[config.mk]
export PLATFORM = ihp-sg13g2
export DESIGN_NAME = sobel_window
export DESIGN_NICKNAME = d
export VERILOG_FILES = /design/src/rtl/sobel_window.sv
export SDC_FILE = /design/constraint.sdc
export NUM_CORES = 1
export LEC_CHECK = 0
export BUFFER_PORTS_ARGS = -buffer_cell sg13g2_buf_4
export CAP_MARGIN = 20
export CORE_UTILIZATION = 40
export DETAILED_ROUTE_END_ITERATION = 10
export PLACE_DENSITY_LB_ADDON = 0.08
export SYNTH_ARGS = -nofsm -noshare
export SYNTH_HDL_FRONTEND = slang
export SYNTH_SLANG_ARGS = --single-unit
[constraint.sdc]
create_clock -name clk -period 3.8 [get_ports clk]
set_input_delay 0.19 -clock clk [delete_from_list [all_inputs] [get_ports clk]]
set_output_delay 0.19 -clock clk [all_outputs]
set_load 0.1 [all_outputs]
[src/rtl/sobel_window.sv]
// rtl/sobel_window.sv - 3x3 Sobel window with two-stage |Gx|+|Gy| pipeline (option: SOBEL_THRESH_EN)
module sobel_window #(
  parameter int DATA_WIDTH = 12,
  parameter int IMG_WIDTH  = 640
) (
  input  logic                  clk,
  input  logic                  rst,
  input  logic                  en,
  input  logic                  in_valid,
  input  logic                  in_edge,
  input  logic [DATA_WIDTH-1:0] row0_pixel,
  input  logic [DATA_WIDTH-1:0] row1_pixel,
  input  logic [DATA_WIDTH-1:0] row2_pixel,
  input  logic [DATA_WIDTH-1:0] thresh,
  output logic [DATA_WIDTH-1:0] pix_out,
  output logic                  pix_out_valid,
  output logic                  pix_out_edge
);

  localparam int DW = DATA_WIDTH;
  localparam int SW = DW + 2;  // weighted 1-2-1 sum
  localparam int GW = DW + 4;  // signed gradient
  localparam int CW = $clog2(IMG_WIDTH + 1);

  localparam logic [CW-1:0] COL_ONE   = CW'(1);
  localparam logic [CW-1:0] COL_THREE = CW'(3);
  localparam logic [CW-1:0] COL_MAX   = CW'(IMG_WIDTH);
  localparam logic [GW-1:0] MAG_MAX   = {4'b0000, {DW{1'b1}}};

  // win_q[column][row]: column 0 is the oldest (left), row 0 is the bottom row
  logic [DW-1:0] win_q [3][3];
  logic [CW-1:0] col_q, col_d;
  logic          v0_q, e0_q, v1_q, e1_q;
  logic signed [GW-1:0] gx_q, gy_q, gx_d, gy_d;
  logic [SW-1:0] sum_l, sum_r, sum_b, sum_t;
  logic [GW-1:0] abs_x, abs_y, mag;
  logic [DW-1:0] sat_mag, out_d;
  logic          accept, complete, first;

  assign accept = en & in_valid;

  function automatic logic [SW-1:0] wsum(input logic [DW-1:0] a, input logic [DW-1:0] b,
                                         input logic [DW-1:0] c);
    return SW'(a) + SW'({b, 1'b0}) + SW'(c);
  endfunction

  // Column count: in_edge restarts at 1; a count of 0 means "no line started yet" and stays
  // 0 so that nothing is produced after reset until a line start is seen.
  always_comb begin
    col_d = col_q;
    if (accept) begin
      if (in_edge)
        col_d = COL_ONE;
      else if (col_q != '0 && col_q != COL_MAX)
        col_d = col_q + COL_ONE;
    end
  end

  assign complete = accept && (col_d >= COL_THREE);
  assign first    = accept && (col_d == COL_THREE);

  // Window shift: oldest column drops out, incoming pixels enter as the newest column
  always_ff @(posedge clk or negedge rst) begin
    if (!rst) begin
      for (int c = 0; c < 3; c++)
        for (int r = 0; r < 3; r++)
          win_q[c][r] <= '0;
    end else if (accept) begin
      for (int c = 0; c < 2; c++)
        for (int r = 0; r < 3; r++)
          win_q[c][r] <= win_q[c+1][r];
      win_q[2][0] <= row0_pixel;
      win_q[2][1] <= row1_pixel;
      win_q[2][2] <= row2_pixel;
    end
  end

  // Column counter and the first valid/edge stage of the output pipeline
  always_ff @(posedge clk or negedge rst) begin
    if (!rst) begin
      col_q <= '0;
      v0_q  <= 1'b0;
      e0_q  <= 1'b0;
    end else begin
      col_q <= col_d;
      v0_q  <= complete;
      e0_q  <= first;
    end
  end

  assign sum_l = wsum(win_q[0][2], win_q[0][1], win_q[0][0]);
  assign sum_r = wsum(win_q[2][2], win_q[2][1], win_q[2][0]);
  assign sum_b = wsum(win_q[0][0], win_q[1][0], win_q[2][0]);
  assign sum_t = wsum(win_q[0][2], win_q[1][2], win_q[2][2]);
  assign gx_d  = $signed(GW'(sum_r)) - $signed(GW'(sum_l));
  assign gy_d  = $signed(GW'(sum_b)) - $signed(GW'(sum_t));

  // Stage 1: free-running gradient registers, valid/edge tagged along
  always_ff @(posedge clk or negedge rst) begin
    if (!rst) begin
      gx_q <= '0;
      gy_q <= '0;
      v1_q <= 1'b0;
      e1_q <= 1'b0;
    end else begin
      gx_q <= gx_d;
      gy_q <= gy_d;
      v1_q <= v0_q;
      e1_q <= e0_q;
    end
  end

  // Each |G| is below 2^(DW+2), so the sum cannot overflow GW bits
  assign abs_x   = gx_q[GW-1] ? -gx_q : gx_q;
  assign abs_y   = gy_q[GW-1] ? -gy_q : gy_q;
  assign mag     = abs_x + abs_y;
  assign sat_mag = (mag > MAG_MAX) ? '1 : mag[DW-1:0];

`ifdef SOBEL_THRESH_EN
  assign out_d = (sat_mag > thresh) ? '1 : '0;
`else
  logic unused_thresh;
  assign unused_thresh = ^thresh;
  assign out_d = sat_mag;
`endif

  // Stage 2: result register only loads on a valid slot so pix_out holds in between
  always_ff @(posedge clk or negedge rst) begin
    if (!rst) begin
      pix_out       <= '0;
      pix_out_valid <= 1'b0;
      pix_out_edge  <= 1'b0;
    end else begin
      if (v1_q)
        pix_out <= out_d;
      pix_out_valid <= v1_q;
      pix_out_edge  <= e1_q;
    end
  end

endmodule

==> insert_results.sql, run 1 <==
INSERT INTO impl_metrics (metric_group, metric, value, unit) VALUES
('floorplan', 'tapCellCount', '0', ''),
('clock_network', 'number_of_cts_inserted_buffers', '49', ''),
('sta', 'fin_tns_setup', '0', 'ns'),
('global_route', 'grt_start_max_net_pins', '17', ''),
('critical_path', 'critPathArrivalTime', '3.11', 'ns'),
('detailed_routing', 'final_antenna_net_count', '0', ''),
('layout', 'total_inserted_antenna_cells', '0', ''),
('critical_path', 'end_kind', 'flop', ''),
('sta', 'clock.fmax', '349.4', 'MHz'),
('logic_synthesis', 'postSynthCellCount', '1586', ''),
('sta', 'clock-skew-final', '0.01095', 'ns'),
('clock_network', 'clk_path_buf_depth', '3', ''),
('floorplan', 'fp.dieH', '272.6', 'um'),
('logic_synthesis', 'ys_types', '40', ''),
('global_route', 'gr-total-overflow', '0', ''),
('detailed_routing', 'num_vias', '10100', ''),
('sta', 'max_slew.worst_pin.slew', '0.4637', 'ns'),
('global_route', 'via_count_of_the_first_global_routing_pass', '10400', ''),
('sta', 'finalWorstPathRequiredPeriod', '2.862', 'ns'),
('logic_synthesis', 'synth-seq-cells', '165', ''),
('floorplan', 'chipWidth', '272.6', 'um'),
('logic_synthesis', 'synthesis.area_per_instance', '14.23', 'um2'),
('critical_path', 'worstReg2RegEnd', 'pix_out[9]$_DFFE_PN0P_', ''),
('layout', 'area_growth_syn_to_layout', '9.678', '%'),
('global_route', 'antenna_found_initial', '0', ''),
('sta', 'grt_setup_unrepaired', 'false', ''),
('clock_network', 'cts.sink_count', '165', ''),
('clock_network', 'clk_pin_slew_worst_setup_hold_paths', '0.03', 'ns'),
('layout', 'drive_above_1_share', '7.776', '%'),
('layout', 'final_net_count', '1709', ''),
('global_route', 'grt_util_all_layers', '6.779', '%'),
('floorplan', 'design.core.area', '0.05557', 'mm2'),
('sta', 'drv_fanout', '1', ''),
('sta', 'final_max_slew_viol_count', '0', ''),
('detailed_routing', 'detail_route.drc_violations', '0', ''),
('clock_network', 'clk_root_buffer_cell', 'sg13g2_buf_8', ''),
('floorplan', 'io_pins', '67', ''),
('logic_synthesis', 'yosys_warnings', '1', ''),
('logic_synthesis', 'seq_area_frac_synth', '35.81', '%'),
('critical_path', 'reg2regPathDepth', '16', ''),
('clock_network', 'cts_tree', 'done', ''),
('sta', 'timing.final.setup_violations', '0', ''),
('detailed_routing', 'dr.first_iter.drc_count', '440', ''),
('detailed_routing', 'viasPerCell', '6.087', ''),
('outcome', 'violations', 'fanout limit', ''),
('layout', 'layout.cells.most_common_list', 'sg13g2_xnor2_1, sg13g2_dfrbpq_1, sg13g2_nand2_1', ''),
('critical_path', 'startpoint_type', 'flop', ''),
('placed_design', 'place_inst', '1568', ''),
('critical_path', 'critical_path_peak_fanout', '6', ''),
('sta', 'post-route-period-util', '75.32', '%'),
('critical_path', 'beginning_of_the_critical_path', 'gx_q[0]$_DFF_PN0_', ''),
('clock_network', 'htreeDepth', '5', ''),
('layout', 'final-instance-count-excl-fill', '1659', ''),
('critical_path', 'setup_cp_type', 'reg2reg', ''),
('sta', 'timing_hold_violations_final', '0', ''),
('logic_synthesis', 'post_synthesis_instance_area', '0.02257', 'mm2'),
('critical_path', 'timing.critical_path.to', 'pix_out[9]$_DFFE_PN0P_', ''),
('clock_network', 'cts.repair_timing.setup_buffer_count', '0', ''),
('detailed_routing', 'first_pass_iters', '4', ''),
('logic_synthesis', 'synth_top_flop_cell', 'sg13g2_dfrbpq_1', ''),
('floorplan', 'initial_core_util', '40.62', '%'),
('sta', 'max-slew-margin-rel', '81.51', '%'),
('clock_network', 'clk-insertion-delay-late', '0.38', 'ns'),
('critical_path', 'critical_path_required', '4.05', 'ns'),
('logic_synthesis', 'synthesis.nets', '1639', ''),
('run', 'maxCapViolations', '0', ''),
('critical_path', 'ff2ff_setup_slack', '0.94', 'ns'),
('placed_design', 'finalWeightedCongestion', '0.4608', ''),
('worst_hold_path', 'path_class_of_the_lowest_slack_min_delay_path', 'in2reg', ''),
('layout', 'commonest_non_fill_non_tap_cell_in_the_layout', 'sg13g2_xnor2_1', ''),
('detailed_routing', 'routed_wire_length_per_instance', '22.78', 'um'),
('floorplan', 'die_area', '0.07429', 'mm2'),
('global_route', 'grt_first_pass_wirelength', '61800', 'um'),
('placed_design', 'numPortBuffers', '54', ''),
('floorplan', 'fp-row-count', '62', ''),
('outcome', 'status', 'finished, violations left', ''),
('detailed_routing', 'route.final.wire_length', '37790', 'um'),
('placed_design', 'dp_hpwl', '29010', 'um'),
('critical_path', 'worst_r2r_startpoint', 'gx_q[0]$_DFF_PN0_', '');
synthesized netlist by cell type (all sizes together), types with 24 or more instances:
| cell type | n | area [um2] |
|---|---|---|
| or2 | 26 | 241.3 |
| xnor2 | 196 | 2845 |
| buf | 156 | 1337 |
| o21ai | 160 | 1452 |
| inv | 66 | 359.3 |
| and2 | 24 | 217.7 |
| a21oi | 118 | 1125 |
| mux2 | 66 | 1198 |
| a221oi | 38 | 551.6 |
| nand2b | 40 | 368.3 |
| xor2 | 49 | 711.2 |
| nor2 | 154 | 1121 |
| dfrbpq | 165 | 8083 |
| nor3 | 31 | 310.3 |
| nand2 | 163 | 1183 |
| nand3 | 27 | 244.9 |
| nor2b | 33 | 303.0 |
worst max-delay path, stage by stage, from the launching register on:
cell and delay [ns]:
sg13g2_dfrbpq_1 0.20, sg13g2_buf_1 0.13, sg13g2_o21ai_1 0.12, sg13g2_xor2_1 0.18
sg13g2_nand3_1 0.14, sg13g2_a221oi_1 0.22, sg13g2_o21ai_1 0.13, sg13g2_a221oi_1 0.24
sg13g2_o21ai_1 0.13, sg13g2_a221oi_1 0.25, sg13g2_nor4_1 0.12, sg13g2_nor4_2 0.18
sg13g2_a21o_2 0.16, sg13g2_a21oi_2 0.06, sg13g2_nor2b_2 0.15, sg13g2_buf_1 0.23
sg13g2_a21oi_2 0.09
kinds of logic (layout without fill, tap and decap cells):
group | count (synthesis) | in the layout | synth area share (%)
AO/OA/AOI/OAI | 356 | 356 | 15.96
flip-flops | 165 | 165 | 35.81
multiplexers | 66 | 66 | 5.305
AND/OR/NAND/NOR | 531 | 531 | 19.59
buffers and inverters | 223 | 296 | 7.580
XOR/XNOR | 245 | 245 | 15.75
flip-flops by register name, summed over array words and instances (netlist names):
| name | cells |
|---|---|
| pix_out | 12 |
| pix_out_valid | 1 |
| pix_out_edge | 1 |
| v0_q | 1 |
| v1_q | 1 |
| gx_q | 15 |
| e0_q | 1 |
| gy_q | 14 |
| col_q | 10 |
| e1_q | 1 |
| win_q | 108 |
what timing repair did:
action	CTS	global route
setup endpoints to repair	0	0
gates resized for setup	0	0
endpoints found under the hold margin	40	0
hold buffers	37	0
how the worst min path moves through the flow:
stage                         from                endpoint  slack (ns)  depth (start not counted)
floorplan           e0_q$_DFF_PN0_          e1_q$_DFF_PN0_        0.18                          0
global placement    e1_q$_DFF_PN0_  pix_out_edge$_DFF_PN0_        0.19                          0
detailed placement  e1_q$_DFF_PN0_  pix_out_edge$_DFF_PN0_        0.19                          0
CTS                             en      col_q[4]$_DFF_PN0_        0.12                          5
global route                    en   win_q[17]$_DFFE_PN0P_        0.13                          4
finish                          en   win_q[17]$_DFFE_PN0P_        0.15                          4
final cells by class:
| class | count | area, um2 |
|---|---|---|
| inverters | 66 | 359.3 |
| flip-flops and latches | 165 | 8083 |
| repair buffers | 176 | 2005 |
| clock buffers | 49 | 1504 |
| multi-input cells | 1198 | 12780 |
| clock inverters | 5 | 27.22 |
| fillers | 3386 | 30810 |
layer usage:
layer / wire length (um) / global-route usage, % / vias to the layer above
Metal1: - / - / 5523
Metal2: 19280 / 15.25 / 4504
Metal3: 18320 / 12.11 / 71
Metal4: 191 / 0 / 0
Metal5: 0 / 0 / -
stage by stage:
step           hold WS (ns)  cell area, um2  utilization, %  setup WS, ns
2_1_floorplan        0.1836           22570               -         1.505
3_3_place_gp         0.1879           22620           40.71         1.012
3_5_place_dp         0.1863           22620           40.71        0.9494
4_1_cts              0.1204           24760           44.55        0.9367
5_1_grt              0.1259           24760           44.55        0.6286
6_report             0.1536           24760           44.55        0.9379
Power of run 1 is left out: the tool's default activity adds up to more than one toggle a clock period on the data nets, which glitch-free logic cannot reach.
==> inputs of run 2 (changes only) <==
==> constraint.sdc (replaced) <==
create_clock -name clk -period 2.42 [get_ports clk]
set_input_delay 0.121 -clock clk [delete_from_list [all_inputs] [get_ports clk]]
set_output_delay 0.121 -clock clk [all_outputs]
set_load 0.1 [all_outputs]
==> run 2 against run 1 <==
The run still ends with fanout limit unresolved. Register-to-register slack got worse by 0.87 ns. Utilization grew 2.2 points. Global-route usage grew 0.32 points. Routed wire length increased by 5.0%. Design area is 4.9% higher. Clock skew is 0.0018 ns higher. Flip-flop and latch count did not move. Critical endpoint is now pix_out[6]$_DFFE_PN0P_. Largest cell class unchanged. Highest routed layer unchanged.
==> insert_results.sql, run 2 (synthesis results as in run 1) <==
INSERT INTO impl_metrics (metric_group, metric, value, unit) VALUES
('layout', 'drive_above_1_share', '10.15', '%'),
('layout', 'final_net_count', '1843', ''),
('layout', 'layout.cells.most_common_list', 'sg13g2_buf_1, sg13g2_xnor2_1, sg13g2_nand2_1', ''),
('detailed_routing', 'viasPerCell', '5.874', ''),
('sta', 'max-slew-margin-rel', '86.51', '%'),
('critical_path', 'beginning_of_the_critical_path', 'gy_q[1]$_DFF_PN0_', ''),
('critical_path', 'critical_path_required', '2.68', 'ns'),
('floorplan', 'io_pins', '67', ''),
('critical_path', 'end_kind', 'flop', ''),
('detailed_routing', 'num_vias', '10530', ''),
('critical_path', 'delay_of_the_slowest_cell_on_the_worst_path', '0.23', 'ns'),
('critical_path', 'path_depth', '18', ''),
('layout', 'biggest_regs', 'win_q (108), gx_q (15), gy_q (14)', ''),
('placed_design', 'finalWeightedCongestion', '0.4602', ''),
('critical_path', 'worstPathCellList', 'xor2_1 > o21ai_1 > buf_1 > a21oi_1 > a221oi_1 > o21ai_1 > a221oi_1 > buf_1 > nor3_1 > a221oi_1 > buf_2 > nor4_2 > nor4_2 > a21o_2 > a21oi_2 > nor2b_2 > buf_8 > a21oi_2', ''),
('sta', 'clock-skew-final', '0.01274', 'ns'),
('critical_path', 'timing.critical_path.to', 'pix_out[6]$_DFFE_PN0P_', ''),
('clock_network', 'htreeDepth', '5', ''),
('floorplan', 'design.core.area', '0.05557', 'mm2'),
('sta', 'final_max_slew_viol_count', '0', ''),
('run', 'maxCapViolations', '0', ''),
('global_route', 'gr-total-overflow', '0', ''),
('clock_network', 'clk-insertion-delay-late', '0.39', 'ns'),
('critical_path', 'critical_path.slowest_cell', 'sg13g2_dfrbpq_1', ''),
('sta', 'post-route-period-util', '97.19', '%'),
('critical_path', 'reg2regPathDepth', '18', ''),
('critical_path', 'cp_common_cell', 'sg13g2_a221oi_1', ''),
('detailed_routing', 'detail_route.drc_violations', '0', ''),
('sta', 'grt_setup_unrepaired', 'true', ''),
('layout', 'post-route-util', '46.74', '%'),
('sta', 'fin_hold_ws', '0.07084', 'ns'),
('critical_path', 'ff2ff_setup_slack', '0.07', 'ns'),
('layout', 'top_register', 'win_q', ''),
('floorplan', 'chipWidth', '272.6', 'um'),
('critical_path', 'setup_cp_type', 'reg2reg', ''),
('detailed_routing', 'route.final.wire_length', '39670', 'um'),
('detailed_routing', 'first_pass_iters', '4', ''),
('floorplan', 'fp-row-count', '62', ''),
('clock_network', 'cts.sink_count', '165', ''),
('global_route', 'via_count_of_the_first_global_routing_pass', '10900', ''),
('sta', 'finalWorstPathRequiredPeriod', '2.352', 'ns'),
('layout', 'largest_reg_flops', '108', ''),
('global_route', 'grt_util_all_layers', '7.102', '%'),
('clock_network', 'cts_tree', 'done', ''),
('floorplan', 'tapCellCount', '0', ''),
('sta', 'timing.final.setup_violations', '0', ''),
('layout', 'area_growth_syn_to_layout', '15.08', '%'),
('placed_design', 'numPortBuffers', '54', ''),
('critical_path', 'startpoint_type', 'flop', ''),
('critical_path', 'worst_r2r_startpoint', 'gy_q[1]$_DFF_PN0_', ''),
('global_route', 'grt_start_max_net_pins', '17', ''),
('critical_path', 'worstReg2RegEnd', 'pix_out[6]$_DFFE_PN0P_', ''),
('detailed_routing', 'dr.first_iter.drc_count', '380', ''),
('worst_hold_path', 'timing.hold.worst.start', 'en', ''),
('placed_design', 'dp_hpwl', '30370', 'um'),
('floorplan', 'fp.dieH', '272.6', 'um'),
('critical_path', 'critical_path_buf_inv_count', '4', ''),
('layout', 'commonest_non_fill_non_tap_cell_in_the_layout', 'sg13g2_buf_1', ''),
('critical_path', 'critical_path_peak_fanout', '8', ''),
('floorplan', 'die_area', '0.07429', 'mm2'),
('worst_hold_path', 'path_class_of_the_lowest_slack_min_delay_path', 'in2reg', ''),
('sta', 'drv_fanout', '1', ''),
('detailed_routing', 'final_antenna_net_count', '0', ''),
('sta', 'max_slew.worst_pin.slew', '0.3383', 'ns'),
('sta', 'clock.fmax', '425.2', 'MHz'),
('sta', 'timing_hold_violations_final', '0', ''),
('global_route', 'grt_first_pass_wirelength', '64560', 'um'),
('detailed_routing', 'routed_wire_length_per_instance', '22.12', 'um'),
('clock_network', 'clk_path_buf_depth', '3', ''),
('outcome', 'status', 'finished, violations left', ''),
('clock_network', 'number_of_cts_inserted_buffers', '49', ''),
('layout', 'total_inserted_antenna_cells', '0', ''),
('clock_network', 'clk_root_buffer_cell', 'sg13g2_buf_8', ''),
('critical_path', 'critPathArrivalTime', '2.61', 'ns'),
('floorplan', 'initial_core_util', '40.62', '%'),
('clock_network', 'clk_pin_slew_worst_setup_hold_paths', '0.03', 'ns'),
('critical_path', 'critical_path.top_delay_family', 'compound AO/OA/AOI/OAI gates', ''),
('outcome', 'violations', 'fanout limit', ''),
('global_route', 'antenna_found_initial', '0', '');
==> run 2: cell count changes in the layout (fill, tap and decap cells not counted), sizes merged <==
cell,change
buf,+134
==> run 2: layer usage <==
metal / wire, um / global-route usage, % / up-vias
Metal1: - / - / 5790
Metal2: 20630 / 16.37 / 4678
Metal4: 329 / 0.02307 / 0
Metal5: 0 / 0 / -
Metal3: 18710 / 12.35 / 64
==> run 2: how the worst min path moves through the flow <==
stage                                        end  cells past startpoint
after global routing          col_q[2]$_DFF_PN0_                      4
after detailed placement  pix_out_edge$_DFF_PN0_                      0
after floorplan                   e1_q$_DFF_PN0_                      0
final                         col_q[2]$_DFF_PN0_                      4
after CTS                     col_q[2]$_DFF_PN0_                      4
after global placement    pix_out_edge$_DFF_PN0_                      0
==> run 2: metrics by stage <==
stage                     cell area [um2]  setup TNS (ns)  setup WS, ns  instances
after floorplan                     22570               0        0.1250       1586
after global routing                25980          -2.491       -0.1369       1793
after detailed placement            23430        -0.06734      -0.03210       1674
after global placement              23430               0       0.02445       1674
after CTS                           25620               0      0.004456       1766
final                               25980               0       0.06797       1793
==> run 2: timing repair <==
action	in CTS	in global routing
cloned	0	0
setup buffers	1	27
hold buffers	37	0
pin swaps	4	54
setup endpoints to repair	3	24
resized for setup	5	36
endpoints found under the hold margin	41	0
==> run 2: cell type report <==
| class | instances | area [um2] |
|---|---|---|
| timing repair buffer | 310 | 3066 |
| fill | 3347 | 29590 |
| clock buffer | 49 | 1504 |
| sequential | 165 | 8098 |
| inverter | 66 | 359.3 |
| multi-input combinational | 1198 | 12920 |
| clock inverter | 5 | 27.22 |
==> run 2: tightest hold or removal path, cell delays in order <==
cell and delay, ns:
sg13g2_buf_4 0.06, sg13g2_nand2_1 0.08, sg13g2_nand2_1 0.07, sg13g2_o21ai_1 0.05
Power of run 2 is left out for the same reason.
==> inputs of run 3 (changes only) <==
--- a/config.mk
+++ b/config.mk
@@ -5,11 +5,14 @@
 export SDC_FILE = /design/constraint.sdc
 export NUM_CORES = 1
 export LEC_CHECK = 0
+export ABC_AREA = 1
 export BUFFER_PORTS_ARGS = -buffer_cell sg13g2_buf_4
 export CAP_MARGIN = 20
 export CORE_UTILIZATION = 40
 export DETAILED_ROUTE_END_ITERATION = 10
+export GPL_ROUTABILITY_DRIVEN = 0
 export PLACE_DENSITY_LB_ADDON = 0.08
+export RECOVER_POWER = 25
 export SYNTH_ARGS = -nofsm -noshare
 export SYNTH_HDL_FRONTEND = slang
 export SYNTH_SLANG_ARGS = --single-unit
==> run 3 against run 2 <==
The run still ends with fanout limit unresolved. Synthesized cell count shrank 14%. Non-clock buffer count shrank 116. Design area shrank 13%. Register-to-register slack gained 0.12 ns. Flip-flop and latch count is the same. Synthesized area shrank 15%. Utilization grew 1.3 points. Critical path type unchanged. First-iteration DRC count shrank 19%. Clock-buffer cell count is the same. Critical endpoint is now gy_q[13]$_DFF_PN0_. Routed wire length shrank 22%. Cell count shrank 12%. Critical path depth grew 3.
==> insert_results.sql, run 3 <==
INSERT INTO impl_metrics (metric_group, metric, value, unit) VALUES
('outcome', 'status', 'finished, violations left', ''),
('outcome', 'violations', 'fanout limit', ''),
('layout', 'drive_above_1_share', '12.76', '%'),
('clock_network', 'clk_path_buf_depth', '3', ''),
('sta', 'clock.fmax', '447.8', 'MHz'),
('critical_path', 'critPathArrivalTime', '2.49', 'ns'),
('floorplan', 'initial_core_util', '40.75', '%'),
('sta', 'timing.final.setup_violations', '0', ''),
('floorplan', 'tapCellCount', '0', ''),
('logic_synthesis', 'synth-seq-cells', '165', ''),
('layout', 'biggest_regs', 'win_q (108), gx_q (15), gy_q (14)', ''),
('logic_synthesis', 'synthSimpleGateAreaFrac', '23.01', '%'),
('global_route', 'grt_first_pass_wirelength', '50750', 'um'),
('critical_path', 'critical_path_peak_fanout', '3', ''),
('critical_path', 'ff2ff_setup_slack', '0.19', 'ns'),
('sta', 'max-slew-margin-rel', '88.01', '%'),
('floorplan', 'design.core.area', '0.04706', 'mm2'),
('clock_network', 'number_of_cts_inserted_buffers', '49', ''),
('sta', 'drv_fanout', '1', ''),
('run', 'maxCapViolations', '0', ''),
('sta', 'fin_hold_ws', '0.1154', 'ns'),
('detailed_routing', 'routed_wire_length_per_instance', '19.43', 'um'),
('critical_path', 'critical_path_required', '2.68', 'ns'),
('logic_synthesis', 'synthMostInstantiatedCell', 'sg13g2_nand2_1', ''),
('logic_synthesis', 'synthXorXnorAreaFrac', '15.82', '%'),
('layout', 'register_area', '0.008105', 'mm2'),
('logic_synthesis', 'ys_types', '33', ''),
('layout', 'area_growth_syn_to_layout', '18.01', '%'),
('worst_hold_path', 'worstHoldPathCells', '5', ''),
('critical_path', 'delay_of_the_slowest_cell_on_the_worst_path', '0.20', 'ns'),
('layout', 'post-route-util', '48.09', '%'),
('floorplan', 'chipWidth', '253.9', 'um'),
('sta', 'max_slew.worst_pin.slew', '0.3007', 'ns'),
('logic_synthesis', 'netlist.top_cell.by_area', 'sg13g2_dfrbpq_1', ''),
('global_route', 'grt.metal4_usage', '0', '%'),
('layout', 'final_net_count', '1633', ''),
('floorplan', 'fp-row-count', '57', ''),
('logic_synthesis', 'synthesis.area_per_instance', '14.01', 'um2'),
('global_route', 'grt_util_all_layers', '6.430', '%'),
('global_route', 'gr-total-overflow', '0', ''),
('sta', 'fin_tns_setup', '0', 'ns'),
('critical_path', 'critical_path_buf_inv_count', '0', ''),
('layout', 'final-instance-count-excl-fill', '1583', ''),
('critical_path', 'critical_path.slowest_cell', 'sg13g2_xor2_1', ''),
('layout', 'commonest_non_fill_non_tap_cell_in_the_layout', 'sg13g2_nand2_1', ''),
('placed_design', 'place_inst', '1457', ''),
('clock_network', 'cts_tree', 'done', ''),
('logic_synthesis', 'yosys-top-cells-area', 'sg13g2_dfrbpq_1, sg13g2_xnor2_1, sg13g2_nand2_1', ''),
('sta', 'timing_hold_violations_final', '0', ''),
('logic_synthesis', 'postSynthCellCount', '1369', ''),
('logic_synthesis', 'synth.top_cell.area_share', '42.16', '%'),
('logic_synthesis', 'synth_top_cells_by_count', 'sg13g2_nand2_1, sg13g2_inv_1, sg13g2_dfrbpq_1, sg13g2_xnor2_1, sg13g2_a21oi_1', ''),
('global_route', 'grt_start_max_net_pins', '17', ''),
('detailed_routing', 'first_pass_iters', '4', ''),
('detailed_routing', 'detail_route.drc_violations', '0', ''),
('logic_synthesis', 'post_synthesis_instance_area', '0.01917', 'mm2'),
('critical_path', 'startpoint_type', 'flop', ''),
('sta', 'finalWorstPathRequiredPeriod', '2.233', 'ns'),
('global_route', 'antenna_found_initial', '0', ''),
('detailed_routing', 'num_vias', '8518', ''),
('global_route', 'via_count_of_the_first_global_routing_pass', '9044', ''),
('logic_synthesis', 'synth_top_flop_cell', 'sg13g2_dfrbpq_1', ''),
('placed_design', 'numPortBuffers', '54', ''),
('critical_path', 'path_depth', '21', ''),
('detailed_routing', 'dr.first_iter.drc_count', '307', ''),
('logic_synthesis', 'synthesis.nets', '1422', ''),
('sta', 'post-route-period-util', '92.29', '%'),
('floorplan', 'io_pins', '67', ''),
('floorplan', 'die_area', '0.06449', 'mm2'),
('sta', 'clock-skew-final', '0.008334', 'ns'),
('logic_synthesis', 'synth-compound-area-share', '11.60', '%'),
('logic_synthesis', 'yosys_warnings', '1', ''),
('logic_synthesis', 'proportion_of_synthesized_area_in_mux_cells', '0.5678', '%'),
('clock_network', 'cts.sink_count', '165', ''),
('clock_network', 'clk_pin_slew_worst_setup_hold_paths', '0.03', 'ns'),
('layout', 'layout.filler_cells', '2841', ''),
('critical_path', 'end_kind', 'flop', ''),
('critical_path', 'critical_path.top_delay_family', 'XOR/XNOR gates', ''),
('sta', 'final_max_slew_viol_count', '0', ''),
('detailed_routing', 'viasPerCell', '5.381', ''),
('clock_network', 'clk-insertion-delay-late', '0.37', 'ns'),
('logic_synthesis', 'synth_comb_area_leader', 'simple AND/OR/NAND/NOR gates', ''),
('critical_path', 'cp_common_cell', 'sg13g2_nand2_2', ''),
('logic_synthesis', 'seq_area_frac_synth', '42.16', '%'),
('critical_path', 'setup_cp_type', 'reg2reg', ''),
('clock_network', 'htreeDepth', '5', ''),
('placed_design', 'dp_hpwl', '23870', 'um'),
('global_route', 'gr-max-usage-layer', 'Metal2', ''),
('critical_path', 'worstPathCellList', 'xnor2_1 > nor2_1 > a21oi_1 > xnor2_1 > xor2_1 > xnor2_1 > xor2_1 > xor2_1 > nand2_2 > nand2_2 > nand2_2 > nand2_2 > nand3_1 > nand2_2 > nand2_2 > nand2_2 > nand3_1 > nand2_2 > nand2_2 > nand2_2 > nand2_2', ''),
('global_route', 'gr-usage-metal3', '11.65', '%'),
('detailed_routing', 'route.final.wire_length', '30760', 'um'),
('floorplan', 'fp.dieH', '253.9', 'um'),
('critical_path', 'reg2regPathDepth', '21', ''),
('layout', 'total_inserted_antenna_cells', '0', ''),
('sta', 'grt_setup_unrepaired', 'true', ''),
('layout', 'layout.cells.most_common_list', 'sg13g2_nand2_1, sg13g2_inv_1, sg13g2_dfrbpq_1', ''),
('detailed_routing', 'final_antenna_net_count', '0', ''),
('layout', 'area_of_the_multi_input_gates', '0.009856', 'mm2'),
('worst_hold_path', 'path_class_of_the_lowest_slack_min_delay_path', 'in2reg', ''),
('clock_network', 'clk_root_buffer_cell', 'sg13g2_buf_8', ''),
('layout', 'top_register', 'win_q', ''),
('layout', 'largest_reg_flops', '108', ''),
('global_route', 'grt_util_metal2', '14.27', '%');
run 3: cell count changes in the layout (fill, tap and decap cells not counted), moves of 20 or more:
cell             delta
sg13g2_nand3_1     +24
sg13g2_nand2_1     +57
sg13g2_and2_1      -20
sg13g2_nand2_2     +52
sg13g2_a221oi_1    -38
sg13g2_buf_1       -96
sg13g2_o21ai_1     -73
sg13g2_inv_1      +101
sg13g2_xnor2_1     -49
sg13g2_nor2_1      -36
sg13g2_mux2_1      -60
run 3: repair_timing:
action / CTS / global route
setup endpoints to repair: 0 / 17
gates resized for setup: 0 / 32
setup buffers: 0 / 35
endpoints found under the hold margin: 37 / 0
hold buffers: 37 / 0
run 3: worst paths after layout:
kind | from | end
setup / recovery | win_q[39]$_DFFE_PN0P_ | gy_q[13]$_DFF_PN0_
hold / removal | en | col_q[2]$_DFF_PN0_
setup reg to reg | win_q[39]$_DFFE_PN0P_ | gy_q[13]$_DFF_PN0_
hold reg to reg | e1_q$_DFF_PN0_ | pix_out_edge$_DFF_PN0_
max in group asynchronous | rst | win_q[24]$_DFFE_PN0P_
min in group asynchronous | rst | win_q[100]$_DFFE_PN0P_
run 3: routing by layer:
layer / share of wire (%) / routed length [um]
Metal5: 0 / 0
Metal4: 0.51 / 158
Metal3: 48 / 14880
Metal2: 51 / 15720
run 3: worst register-to-register path, delay by kind of cell (launching register included):
family / cells / stage delay, ns
AOI/OAI and AO/OA: 1 / 0.15
xor gates and xnor gates: 6 / 0.98
DFF: 1 / 0.19
and+or+nand+nor: 14 / 0.78
run 3: metrics by stage:
stage / setup slack, ns / area, um2
after floorplan: 0.3593 / 19170
after global placement: 0.1236 / 20140
after detailed placement: 0.1009 / 20140
after CTS: 0.08667 / 22270
after global routing: -0.05971 / 22630
final: 0.1866 / 22630
run 3: cell families after synthesis:
kind of cell / count (synthesis)
AND/OR/NAND/NOR: 539
XOR/XNOR: 209
flip-flops: 165
multiplexers: 6
AO/OA/AOI/OAI: 238
buffers and inverters: 212
run 3: layout make-up:
cell class                      count  area share [%]
Multi-Input combinational cell    992           43.56
Sequential cell                   165           35.82
Timing Repair Buffer              194           9.454
Inverter                          178           4.402
Clock inverter                      5          0.1203
Clock buffer                       49           6.647
Power of run 3 is left out for the same reason.
